### src/rtl/mod_b_pkg.sv
// rtl/mod_b_pkg.sv - shared types and defaults for the mod_b downstream counter stage
package mod_b_pkg;

   typedef enum logic [1:0] {
      IDLE = 2'd0,
      RUN  = 2'd1,
      DONE = 2'd2
   } b_state_t;

   localparam int DEF_W         = 4;
   localparam int DEF_START_VAL = 1;

endpackage

### src/rtl/trg_pend_buf.sv
// rtl/trg_pend_buf.sv - one-entry pending trigger buffer with overflow flag
module trg_pend_buf #(
   parameter int W = 4
) (
   input  logic         clk,
   input  logic         rst,
   input  logic         push,
   input  logic         pop,
   input  logic [W-1:0] data_in,
   output logic         valid,
   output logic [W-1:0] data_out,
   output logic         overflow
);

   logic         r_valid;
   logic [W-1:0] r_data;

   // A push only overflows when the entry is full and not being drained this cycle.
   assign overflow = push && r_valid && !pop;
   assign valid    = r_valid;
   assign data_out = r_data;

   always_ff @(posedge clk or negedge rst) begin
      if (!rst) begin
         r_valid <= 1'b0;
         r_data  <= '0;
      end else if (push && (!r_valid || pop)) begin
         r_valid <= 1'b1;
         r_data  <= data_in;
      end else if (pop) begin
         r_valid <= 1'b0;
      end
   end

endmodule

### src/rtl/mod_b.sv
// rtl/mod_b.sv - downstream run counter triggered by count_a's ok pulse
module mod_b
   import mod_b_pkg::*;
#(
   parameter int W         = DEF_W,
   parameter int START_VAL = DEF_START_VAL
) (
   input  logic         clk,
   input  logic         rst,
   input  logic         trg_b,
   input  logic [W-1:0] val_a,
   output logic [W-1:0] count_b,
   output logic         busy,
   output logic         done,
   output logic         drop_err
);

   localparam logic [W-1:0] START_W = W'(START_VAL);

   b_state_t     r_state;
   logic [W-1:0] r_count;
   logic [W-1:0] r_target;
   logic         r_drop_err;

   logic         w_push;
   logic         w_pop;
   logic         w_pend_valid;
   logic [W-1:0] w_pend_data;
   logic         w_overflow;

   assign w_push = trg_b && (r_state != IDLE);
   assign w_pop  = (r_state == DONE) && w_pend_valid;

   trg_pend_buf #(
      .W (W)
   ) u_pend (
      .clk      (clk),
      .rst      (rst),
      .push     (w_push),
      .pop      (w_pop),
      .data_in  (val_a),
      .valid    (w_pend_valid),
      .data_out (w_pend_data),
      .overflow (w_overflow)
   );

   always_ff @(posedge clk or negedge rst) begin
      if (!rst) begin
         r_state    <= IDLE;
         r_count    <= '0;
         r_target   <= '0;
         r_drop_err <= 1'b0;
      end else begin
         if (w_overflow)
            r_drop_err <= 1'b1;
         case (r_state)
            IDLE: begin
               if (trg_b) begin
                  r_target <= val_a;
                  if (val_a == '0) begin
                     r_state <= DONE;
                  end else begin
                     r_state <= RUN;
                     r_count <= START_W;
                  end
               end
            end
            RUN: begin
               if (r_count == r_target)
                  r_state <= DONE;
               else
                  r_count <= r_count + 1'b1;
            end
            DONE: begin
               // A zero-length pending run re-enters DONE for a back-to-back pulse.
               if (w_pend_valid) begin
                  r_target <= w_pend_data;
                  if (w_pend_data == '0) begin
                     r_state <= DONE;
                  end else begin
                     r_state <= RUN;
                     r_count <= START_W;
                  end
               end else begin
                  r_state <= IDLE;
               end
            end
            default: r_state <= IDLE;
         endcase
      end
   end

   assign count_b  = r_count;
   assign busy     = (r_state != IDLE);
   assign done     = (r_state == DONE);
   assign drop_err = r_drop_err;

endmodule
### config.mk
export PLATFORM = ihp-sg13g2
export DESIGN_NAME = mod_b
export DESIGN_NICKNAME = d
export VERILOG_FILES = /design/src/rtl/mod_b_pkg.sv /design/src/rtl/trg_pend_buf.sv /design/src/rtl/mod_b.sv
export SDC_FILE = /design/constraint.sdc
export NUM_CORES = 1
export LEC_CHECK = 0
export BUFFER_PORTS_ARGS = -buffer_cell sg13g2_buf_2
export CAP_MARGIN = 20
export CORE_UTILIZATION = 28
export CTS_CLUSTER_DIAMETER = 50
export DETAILED_ROUTE_END_ITERATION = 8
export RECOVER_POWER = 25
export SLEW_MARGIN = 10
export SYNTH_ARGS = -nofsm -noshare
export SYNTH_HDL_FRONTEND = slang
export SYNTH_SLANG_ARGS = --single-unit
### constraint.sdc
create_clock -name clk -period 0.8 [get_ports clk]
set_input_delay 0.24 -clock clk [delete_from_list [all_inputs] [get_ports clk]]
set_output_delay 0.24 -clock clk [all_outputs]
set_load 0.01 [all_outputs]
# After elaboration in Yosys (flattened, before gate mapping)

Cells that the tools add are included.

Input port bits: 7
Bits in registers: 16
Word-level logic and storage cells: 51

Mux-type cells: 17
Eq/ne operators: 9
Reduce and logical (&&, ||, !) cells: 18
Add/sub/neg operators: 1

Operators with widths:

| kind                                                             | number |
|---|---|
| 4-bit two-way mux                                                | 7 |
| 4-bit one-hot mux with 3 select lines                            | 1 |
| 2-bit two-way mux                                                | 5 |
| 2-bit != test (second input constant)                            | 5 |
| 4-bit logical NOT                                                | 2 |
| 4-bit one-hot mux with 2 select lines                            | 1 |
| 2-bit one-hot mux with 3 select lines                            | 1 |
| 6-bit AND reduction                                              | 1 |
| 2-bit nonzero test                                               | 3 |
| 1-bit logical AND                                                | 5 |
| 4-bit by 1-bit adder with 4-bit output (second input constant)   | 1 |
| 4-bit == test                                                    | 1 |
| 3-bit AND reduction                                              | 1 |
| 3-bit nonzero test                                               | 1 |
| 2-bit by 1-bit == test with 1-bit output (second input constant) | 1 |
| 2-bit == test (second input constant)                            | 1 |
| 1-bit logical NOT                                                | 2 |
| 2-bit logical NOT                                                | 1 |
| 1-bit two-way mux                                                | 2 |
| 2-bit by 1-bit != test with 1-bit output (second input constant) | 1 |
| 2-bit AND reduction                                              | 1 |
| 1-bit logical OR                                                 | 1 |

# Longest topological paths before layout

Gate-level depths: netlist of run 1.

Depth in word-level cells: 5
Mapped depth: 6
Depth with buffers taken out: 5

# Cells and area by module

From an unflattened synthesis of run 1, not the netlist that was laid out.

Cells, all modules: 85
Area total of the unflattened synthesis: 1587.5 um^2

By module, submodules not included:

| module       | seq. area each (um^2) | area an instance (um^2) | cells each | instances |
|---|---|---|---|---|
| mod_b        | 538.9                 | 1224.6                  | 71         | 1 |
| trg_pend_buf | 244.9                 | 362.9                   | 14         | 1 |

# Worst setup path before layout of run 1

OpenSTA, ideal clock, no wires.

Path kind: register to register
Start: register r_count[2], in the netlist count_b[2]
End: register r_count[1], in the netlist count_b[1]
Data required time: 672 ps
Stages on the path, launching flop included: 6
Period minus slack after synthesis: 967 ps
Buffers on the path: 0
Data arrival time: 839 ps
Library setup time: 128 ps
Setup slack: -167 ps
Cell sequence: dfrbpq_1 xnor2_1 nand4_1 a21oi_1 o21ai_1 o21ai_1

Cells in the longest elaborated chain, start to end: 3

Ends and longest elaborated chain:

| what                                 | RTL line    | text |
|---|---|---|
| start: declaration                   | mod_b.sv:21 | `logic [W-1:0] r_count;` |
| start signal: assignment             | mod_b.sv:72 | `r_count <= r_count + 1'b1;` |
| 4-bit == test                        | mod_b.sv:69 | `if (r_count == r_target)` |
| 2-bit != test (no source line)       | n/a         |  |
| 6-bit AND reduction (no source line) | n/a         |  |

No other way between the ends.
A chain may end at the register's enable or synchronous reset.

# Worst setup path after layout of run 1

Start: register r_count[2], in the netlist count_b[2]
End: register r_count[2], in the netlist count_b[2]

Cells in the longest elaborated chain, start to end: 3

Ends and longest elaborated chain:

| what                                                                                | RTL line |
|---|---|
| 4-bit by 1-bit adder with 4-bit output / 4-bit == test (equally long branches)      | mod_b.sv:72, mod_b.sv:69 |
| 4-bit two-way mux / 2-bit != test (equally long branches)                           | n/a |
| 4-bit one-hot mux with 3 select lines / 6-bit AND reduction (equally long branches) | n/a |

Parallel ways exist; a longest one is shown, timed or not. The select of a mux whose other input is x is not followed.

==> flow_summary_export.csv, run 1 <==
group,metric,value,unit
setup_path,cpMostUsedCell,"o21ai_1",
place,io_buffers,13,
setup_path,worst_r2r_endpoint,"count_b[2]$_DFFE_PN0P_",
floorplanning,die_area,11700,µm²
setup_path,cp-end-kind,"register",
routing,drtPass1Iterations,4,
global_routing,grt_pass1_wl,5570,µm
routing,totalWireLength,3290,µm
sta,period_needed,925,ps
setup_path,arrival,980,ps
place,dp_hpwl,2350,µm
clock_tree,root_buffer,"buf_4",
final_layout,diodes,0,
sta,rsz0062_at_grt,"yes",
floorplanning,nWellTaps,0,
yosys,ys_seq_area_share,52.0,%
global_routing,overflow,0,
floorplanning,placementRows,19,
status,status,"finished, violations left",
clock_tree,cts_max_level,2,
setup_path,r2r_cells,6,
power_and_ir_drop,power_density,1750,nW/µm²
final_layout,fin_nets,158,
clock_tree,clock_latency,190,ps
global_routing,first_global_vias,879,
clock_tree,cts_tree,"done",
final_layout,drive_above_1_share,32.2,%
yosys,yosysTopAreaCell,"dfrbpq_1",
min_path,hp-class,"reg -> reg",
yosys,synth_area_per_cell,18.2,µm²
setup_path,cp-endpoint,"count_b[2]$_DFFE_PN0P_",
yosys,yosys.cell_types.count,19,
yosys,yosys-top-cells-count,"16 x dfrbpq_1, 13 x mux2_1, 7 x o21ai_1",
yosys,synth_most_common_cell,"dfrbpq_1",
sta,worst_pin_slew,182,ps
sta,skew,2.35,ps
final_layout,area_growth,55.8,%
sta,drv_fanout,0,
yosys,ys_warn_count,1,
global_routing,groute.usage.overall,4.31,%
setup_path,rrSetupSlack,-120,ps
setup_path,slowest_delay,210,ps
clock_tree,path_clk_slew,40,ps
final_layout,fill_cells,323,
routing,wl_per_cell,21.7,µm
place,routabilityCongestion,0.462,
setup_path,worstPathCellList,"xnor2_1, nand4_1, buf_4, a21oi_1, o21ai_1, o21ai_1",
sta,finalCritPeriodShare,116,%
place,dpl_cell_area,1970,µm²
routing,drc_errors,0,
floorplanning,die_w,108,µm
sta,final_hold_viol_count,0,
clock_tree,cts.sinks,16,
floorplanning,boundaryPins,14,
sta,fmax,1.08,GHz
setup_path,start_kind,"register",
yosys,synthFlopType,"dfrbpq_1",
power_and_ir_drop,leakagePower,198,nW
routing,vias,838,
final_layout,finish.instance_area,2350,µm²
sta,setup_slack,-125,ps
yosys,syn_nets,90,
setup_path,cp.required,850,ps
sta,slew_headroom,92.7,%
floorplanning,initial_utilization,28.8,%
setup_path,criticalPathCategory,"reg -> reg",
floorplanning,core_area,5240,µm²
yosys,ys_ff_latch,16,
routing,dr.first_iter.drc_count,47,
yosys,netlist_instances,83,
setup_path,r2r-start,"count_b[2]$_DFFE_PN0P_",
routing,avgViaCountPerCell,5.51,
place,pre_cts_ws,-242,ps
sta,maxSlewViolCount,0,
final_layout,finalCoreUtilization,44.8,%
clock_tree,ctsLongestPathBuffers,2,
yosys,synth.top_cells.by_area,"dfrbpq_1 52%, mux2_1 16%, o21ai_1 4.2%, nand3_1 3.6%, a21oi_1 3.0%",
global_routing,antenna_found_initial,0,
power_and_ir_drop,ir_drop,29.2,mV
power_and_ir_drop,finalPower,4.12,mW
setup_path,crit_path_start,"count_b[2]$_DFFE_PN0P_",
global_routing,grt_max_degree,9,
status,violations,"setup timing",
job,cap_viol_max_count,0,
setup_path,crit_slowest_cell,"dfrbpq_2",
yosys,synth_area,1510,µm²
sta,fin_tns_setup,-1070,ps
sta,setup_viol,16,
routing,final_antenna_net_count,0,
clock_tree,cts_buffers,5,
setup_path,cp_max_fo,7,
floorplanning,die_h,108,µm
yosys,yosys.area.top_type_share,52.0,%
min_path,worstHoldStart,"drop_err$_DFFE_PN0P_",
[flip-flops by register name, summed over array words and instances, names as in the netlist]
signal           flops
count_b              4
drop_err             1
u_pend.valid         1
u_pend.data_out      4
r_state              2
r_target             4
[cells by family (layout without fill, tap and decap cells)]
| logic type | after synthesis | after routing | share of synthesized area (%) |
|---|---|---|---|
| buf+inv | 7 | 76 | 2.77 |
| xor+xnor | 4 | 4 | 3.85 |
| compound gates | 15 | 15 | 9.50 |
| flops | 16 | 16 | 52.0 |
| simple gates | 28 | 28 | 16.2 |
| mux | 13 | 13 | 15.6 |
[routing by layer]
layer | global-route usage [%] | wire length (µm) | vias up
Metal1 | - | - | 442
Metal2 | 11.3 | 1830 | 384
Metal3 | 6.56 | 1400 | 12
Metal4 | 0 | 65 | 0
Metal5 | 0 | 0 | -
[through the flow]
| stage | std cells | hold slack, ps |
|---|---|---|
| final | 152 | 296 |
| after global routing | 152 | 325 |
| after CTS | 150 | 282 |
| after detailed placement | 134 | 283 |
| after global placement | 134 | 279 |
| after floorplan | 83 | 284 |
[area by class of cell]
cell class | count | area [µm²] | share of cell area [%]
clock buffer | 8 | 94.3 | 4.02
inverter | 6 | 39.9 | 1.70
multi-input combinational | 60 | 731 | 31.1
sequential | 16 | 798 | 34.0
timing repair buffer | 62 | 686 | 29.2
[layout by cell type (no fill, tap or decap)]
master,synthesis,routed
a21o_2,0,1
a21oi_2,0,1
xor2_1,1,1
inv_1,6,4
buf_8,0,12
nand3_1,6,6
nor3_2,0,2
and2_1,3,3
nand2_2,0,3
nand4_1,1,1
a21oi_1,5,4
o21ai_1,7,7
xnor2_1,3,3
or2_1,3,3
buf_1,0,40
nor4_2,0,1
dfrbpq_2,0,8
buf_2,1,10
buf_4,0,8
inv_4,0,1
inv_2,0,1
mux2_1,13,13
dfrbpq_1,16,8
nor2_1,3,3
nor4_1,2,1
nand2b_1,3,2
a22oi_1,2,2
nand2_1,5,2
nand2b_2,0,1
[report_power, final]
group / internal, mW / switching [mW]
Sequential: 1.59 / 0.179
Clock: 0.271 / 0.202
Combinational: 1.12 / 0.751
[what timing repair did]
action / 4_1_cts / 5_1_grt
resized for setup: 21 / 16
hold buffers: 0 / 0
setup buffers: 9 / 5
pin swaps: 10 / 13
hold endpoints to repair: 0 / 0
endpoints found under the setup margin: 19 / 20
[how the worst min path moves through the flow]
stage | slack, ps | cells after the start | endpoint
finish | 300 | 2 | drop_err$_DFFE_PN0P_
detailed placement | 280 | 2 | drop_err$_DFFE_PN0P_
global route | 320 | 3 | u_pend.data_out[1]$_DFFE_PN0P_
floorplan | 280 | 2 | drop_err$_DFFE_PN0P_
CTS | 280 | 1 | count_b[3]$_DFFE_PN0P_
global placement | 280 | 2 | drop_err$_DFFE_PN0P_
[worst max-delay path: cells and delay by family, from the launching register on]
| kind | cells | cell delay, ps |
|---|---|---|
| flops | 1 | 210 |
| simple gates | 1 | 140 |
| xor+xnor | 1 | 110 |
| buf+inv | 1 | 120 |
| compound gates | 3 | 210 |
No activity file was read; power rests on OpenSTA's default activity.
==> run 2: changes to the inputs <==
- CELL_PAD_IN_SITES_DETAIL_PLACEMENT: unset -> 1
- CELL_PAD_IN_SITES_GLOBAL_PLACEMENT: unset -> 1
- PLACE_DENSITY_LB_ADDON: unset -> 0.1
- clock period: 0.8 -> 1.05 ns (I/O delays scaled with it)
==> run 2 against run 1 <==
Against the previous run: the flow now finishes without violations; design area fell by 20%; combinational power fell by 54%; via count down 18%; flip-flop and latch count stayed put; count of clock-buffer cells in the layout fell by 3; wire length decreased by 13%; clock skew barely moved; register-to-register slack improved by 230 ps.
==> flow_summary_export.csv, run 2 (synthesis results as in run 1) <==
group,metric,value,unit
status,status,"complete, no violations",
clock_tree,root_buffer,"buf_4",
clock_tree,clock_latency,180,ps
clock_tree,ctsLongestPathBuffers,2,
sta,drv_fanout,0,
setup_path,cp.required,730,ps
place,pre_cts_ws,-83.3,ps
clock_tree,cts_tree,"done",
floorplanning,placementRows,19,
routing,wl_per_cell,23.1,µm
final_layout,diodes,0,
setup_path,cp-end-kind,"output port",
routing,avgViaCountPerCell,5.52,
routing,dr.first_iter.drc_count,29,
final_layout,area_growth,24.9,%
sta,period_needed,968,ps
final_layout,finish.instance_area,1880,µm²
final_layout,drive_above_1_share,18.5,%
clock_tree,path_clk_slew,40,ps
sta,worst_pin_slew,252,ps
place,dpl_cell_area,1790,µm²
floorplanning,initial_utilization,28.8,%
global_routing,overflow,0,
sta,setup_viol,0,
floorplanning,core_area,5240,µm²
final_layout,fin_nets,133,
sta,final_hold_viol_count,0,
routing,vias,685,
clock_tree,cts_max_level,2,
power_and_ir_drop,finalPower,2.52,mW
sta,setup_slack,82.2,ps
setup_path,cp_max_fo,5,
clock_tree,cts.sinks,16,
min_path,hp-class,"reg -> reg",
sta,skew,2.06,ps
place,routabilityCongestion,0.472,
place,io_buffers,13,
setup_path,worstPathCellList,"inv_2, nand2_2, inv_1, buf_2",
floorplanning,die_area,11700,µm²
routing,final_antenna_net_count,0,
setup_path,cp.buffers_inverters,3,
sta,rsz0062_at_grt,"no",
final_layout,final_common_cell,"buf_1",
sta,finalCritPeriodShare,92.2,%
floorplanning,boundaryPins,14,
setup_path,criticalPathCategory,"reg -> out",
routing,drc_errors,0,
setup_path,crit_slowest_cell,"dfrbpq_2",
setup_path,slowest_delay,210,ps
routing,drtPass1Iterations,2,
place,dp_hpwl,2240,µm
job,cap_viol_max_count,0,
final_layout,final_cell_mix,"24 x buf_1, 14 x dfrbpq_1, 13 x mux2_1, 13 x buf_2, 7 x o21ai_1",
final_layout,final_cells,124,
floorplanning,nWellTaps,0,
floorplanning,die_h,108,µm
place,dp.cells,118,
sta,fin_tns_setup,0,ps
power_and_ir_drop,ir_drop,4.70,mV
sta,fmax,1.03,GHz
power_and_ir_drop,leakagePower,206,nW
final_layout,finalCoreUtilization,35.9,%
clock_tree,cts_buffers,5,
global_routing,first_global_vias,811,
setup_path,start_kind,"register",
setup_path,arrival,650,ps
floorplanning,die_w,108,µm
global_routing,grt_max_degree,9,
power_and_ir_drop,power_density,1340,nW/µm²
global_routing,antenna_found_initial,0,
routing,totalWireLength,2870,µm
setup_path,critical-path-top-delay-family,"flip-flops",
sta,maxSlewViolCount,0,
global_routing,grt_pass1_wl,4920,µm
sta,slew_headroom,90.0,%
global_routing,groute.usage.overall,3.91,%
sta,whs,282,ps
## run 2: cell count changes in the layout (fill, tap and decap cells not counted), moves of 2 or more
cell,before,now
buf_1,40,24
buf_2,10,13
buf_4,8,5
buf_8,12,0
dfrbpq_1,8,14
dfrbpq_2,8,2
nand2_1,2,4
nand2_2,3,1
nor3_1,0,2
nor3_2,2,0
## run 2: layer usage
metal   part of all wire [%]  GRT usage [%]  vias to the layer above  wire (µm)
Metal1                     -              -                      385          -
Metal2                    53           9.59                      300       1530
Metal3                    47           6.44                        0       1340
Metal4                     0              0                        0          0
Metal5                     0              0                        -          0
## run 2: worst paths after layout
| kind | cells after the start | endpoint | slack (ps) | start |
|---|---|---|---|---|
| worst min-delay path | 2 | drop_err$_DFFE_PN0P_ | 280 | drop_err$_DFFE_PN0P_ |
| worst max-delay path | 4 | done | 80 | r_state[0]$_DFFE_PN0P_ |
| worst max register to register | 6 | count_b[1]$_DFFE_PN0P_ | 110 | count_b[3]$_DFFE_PN0P_ |
| min in group asynchronous | 2 | r_target[1]$_DFFE_PN0P_ | 580 | rst |
| worst min register to register | 2 | drop_err$_DFFE_PN0P_ | 280 | drop_err$_DFFE_PN0P_ |
| max in group asynchronous | 2 | u_pend.data_out[1]$_DFFE_PN0P_ | 440 | rst |
## run 2: tightest hold or removal path: cells and delay by family, from the launching register on
| family | cells | cell delay (ps) |
|---|---|---|
| flip-flops | 1 | 180 |
| AO/OA/AOI/OAI | 1 | 40 |
| buffers and inverters | 1 | 30 |
## run 2: layout make-up
| class | count | area (µm²) |
|---|---|---|
| clock buffer | 5 | 72.6 |
| fill | 389 | 3360 |
| inverter | 6 | 34.5 |
| multi-input combinational | 60 | 697 |
| sequential | 16 | 787 |
| timing repair buffer | 37 | 292 |
## run 2: what timing repair did
action                     CTS  global route
hold buffers                 0             0
setup endpoints to repair    6             3
gates resized for setup      2             3
setup buffers                1             0
pin swaps                    1             0
## run 2: power breakdown
group	internal (mW)	switching [mW]	total (mW)
sequential	1.19	0.144	1.34
combinational	0.452	0.414	0.866
clock	0.174	0.145	0.320
total	1.82	0.703	2.52
==> run 3: changes to the inputs <==
--- a/config.mk
+++ b/config.mk
@@ -6,4 +6,5 @@
 export NUM_CORES = 1
 export LEC_CHECK = 0
+export ABC_AREA = 0
 export BUFFER_PORTS_ARGS = -buffer_cell sg13g2_buf_2
 export CAP_MARGIN = 20
==> constraint.sdc (replaced) <==
create_clock -name clk -period 1.05 [get_ports clk]
set_input_delay 0.105 -clock clk [delete_from_list [all_inputs] [get_ports clk]]
set_output_delay 0.105 -clock clk [all_outputs]
set_load 0.01 [all_outputs]
==> run 3 against run 2 <==
Against the previous run: first-iteration DRC count decreased by 24%; setup slack better by 4.3 ps; design area is 4.9% lower; non-clock buffer count fell by 12; via count shrank 2.2%; sequential power is essentially flat; final cell count fell by 9.7%; highest routed layer is now Metal4.
==> flow_summary_export.csv, run 3 (synthesis results as in run 1) <==
group,metric,value,unit
sta,slew_headroom,90.2,%
final_layout,diodes,0,
power_and_ir_drop,leakagePower,214,nW
status,status,"complete, no violations",
power_and_ir_drop,comb_power_share,33.3,%
setup_path,slowest_delay,200,ps
clock_tree,cts_resized,0,
power_and_ir_drop,p_clk_share,12.8,%
floorplanning,initial_utilization,28.8,%
sta,final_hold_viol_count,0,
final_layout,final_common_cell,"dfrbpq_1",
final_layout,fin_nets,121,
setup_path,r2r-start,"u_pend.data_out[3]$_DFFE_PN0P_",
place,io_buffers,13,
global_routing,overflow,0,
setup_path,arrival,1020,ps
final_layout,finalCoreUtilization,34.2,%
global_routing,first_global_vias,759,
sta,maxSlewViolCount,0,
floorplanning,nWellTaps,0,
sta,setup_viol,0,
min_path,holdPathStages,2,
final_layout,final_cell_mix,"15 x dfrbpq_1, 14 x buf_2, 13 x mux2_1, 11 x buf_1, 7 x o21ai_1",
power_and_ir_drop,ir_drop,4.45,mV
routing,final_antenna_net_count,0,
setup_path,cpMostUsedCell,"o21ai_1",
sta,skew,3.31,ps
floorplanning,die_h,108,µm
setup_path,criticalPathCategory,"reg -> reg",
floorplanning,core_area,5240,µm²
routing,dr.first_iter.drc_count,22,
routing,drc_errors,0,
power_and_ir_drop,switchingPower,0.682,mW
clock_tree,cts_max_level,2,
power_and_ir_drop,seqPwrFrac,53.8,%
min_path,hold_end,"u_pend.data_out[0]$_DFFE_PN0P_",
final_layout,fill_cells,375,
final_layout,area_growth,18.8,%
floorplanning,boundaryPins,14,
sta,period_needed,963,ps
setup_path,crit_path_start,"u_pend.data_out[3]$_DFFE_PN0P_",
setup_path,worstPathCellList,"nor4_2, nor3_1, o21ai_1, buf_2, o21ai_1, o21ai_1",
floorplanning,placementRows,19,
clock_tree,cts.sinks,16,
min_path,hp-class,"in -> reg",
setup_path,r2r_cells,6,
clock_tree,cts_buffers,5,
clock_tree,postCtsSetupRepairBufs,0,
routing,totalWireLength,2910,µm
sta,worst_pin_slew,246,ps
clock_tree,root_buffer,"buf_4",
clock_tree,path_clk_slew,40,ps
sta,finalCritPeriodShare,91.8,%
sta,fmax,1.04,GHz
setup_path,start_kind,"register",
clock_tree,clock_latency,190,ps
power_and_ir_drop,intPower,1.79,mW
power_and_ir_drop,switching_share,27.6,%
final_layout,finish.instance_area,1790,µm²
global_routing,grt_pass1_wl,4830,µm
power_and_ir_drop,power_density,1380,nW/µm²
floorplanning,die_area,11700,µm²
clock_tree,cts_tree,"done",
routing,wl_per_cell,26.0,µm
floorplanning,die_w,108,µm
min_path,worstHoldStart,"val_a[0]",
setup_path,worst_r2r_endpoint,"count_b[2]$_DFFE_PN0P_",
final_layout,drive_above_1_share,18.8,%
setup_path,cp.required,1100,ps
setup_path,cp_max_fo,5,
routing,avgViaCountPerCell,5.98,
routing,drtPass1Iterations,3,
global_routing,groute.usage.overall,3.92,%
place,dpl_cell_area,1710,µm²
global_routing,antenna_found_initial,0,
place,dp_hpwl,2350,µm
job,cap_viol_max_count,0,
routing,vias,670,
setup_path,rrSetupSlack,90,ps
global_routing,grt_max_degree,9,
setup_path,cp-end-kind,"register",
clock_tree,cts_hold_buf,0,
place,routabilityCongestion,0.469,
sta,drv_fanout,0,
clock_tree,ctsLongestPathBuffers,2,
setup_path,crit_slowest_cell,"dfrbpq_1",
==> run 3: cell count changes in the layout (fill, tap and decap cells not counted) <==
cell,change
dfrbpq_2,-1
inv_1,+1
nand2_2,-1
nand2_1,+1
buf_1,-13
buf_2,+1
inv_2,-1
dfrbpq_1,+1
==> run 3: per-stage QoR <==
step	hold WS [ps]	setup slack, ps	cells	TNS [ps]	power [mW]
finish	129	86.5	112	0	2.47
global route	117	-29.9	112	-45.5	2.68
CTS	119	38.7	112	0	2.50
detailed placement	277	60.0	107	0	2.16
global placement	275	58.3	107	0	2.16
floorplan	202	82.7	83	0	1.87
==> run 3: cell type report <==
class	instances	area, µm²	share of cell area, %
clock buffers	5	72.6	4.05
inverters	6	32.7	1.82
multi-input cells	60	693	38.7
flip-flops and latches	16	786	43.9
repair buffers	25	207	11.6
==> run 3: power by group through the flow <==
| stage | sequential (mW) | clock, mW | combinational, mW |
|---|---|---|---|
| finish | 1.33 | 0.317 | 0.824 |
| global route | 1.37 | 0.365 | 0.941 |
| CTS | 1.33 | 0.334 | 0.833 |
| detailed placement | 1.34 | 0 | 0.825 |
| global placement | 1.33 | 0 | 0.830 |
| floorplan | 1.32 | 0 | 0.556 |
==> run 3: worst max path at each step <==
| stage | end | cells after the start |
|---|---|---|
| 3_3_place_gp | count_b[2]$_DFFE_PN0P_ | 6 |
| 4_1_cts | count_b[2]$_DFFE_PN0P_ | 6 |
| 3_5_place_dp | count_b[2]$_DFFE_PN0P_ | 6 |
| 2_1_floorplan | count_b[1]$_DFFE_PN0P_ | 5 |
| 6_report | count_b[2]$_DFFE_PN0P_ | 6 |
| 5_1_grt | count_b[2]$_DFFE_PN0P_ | 6 |
==> run 3: critical path: cells and delay by family (launching register included) <==
kind / cells / cell delay (ps)
and+or+nand+nor: 2 / 280
AOI/OAI and AO/OA: 3 / 220
DFF: 1 / 200
buffers and inverters: 1 / 120
==> run 3: per-layer routing <==
metal	vias to the layer above	part of all wire, %	wire, µm	GRT usage, %
Metal1	365	-	-	-
Metal2	301	56	1630	10.4
Metal3	4	43	1260	5.93
Metal4	0	0.93	27	0
Metal5	-	0	0	0
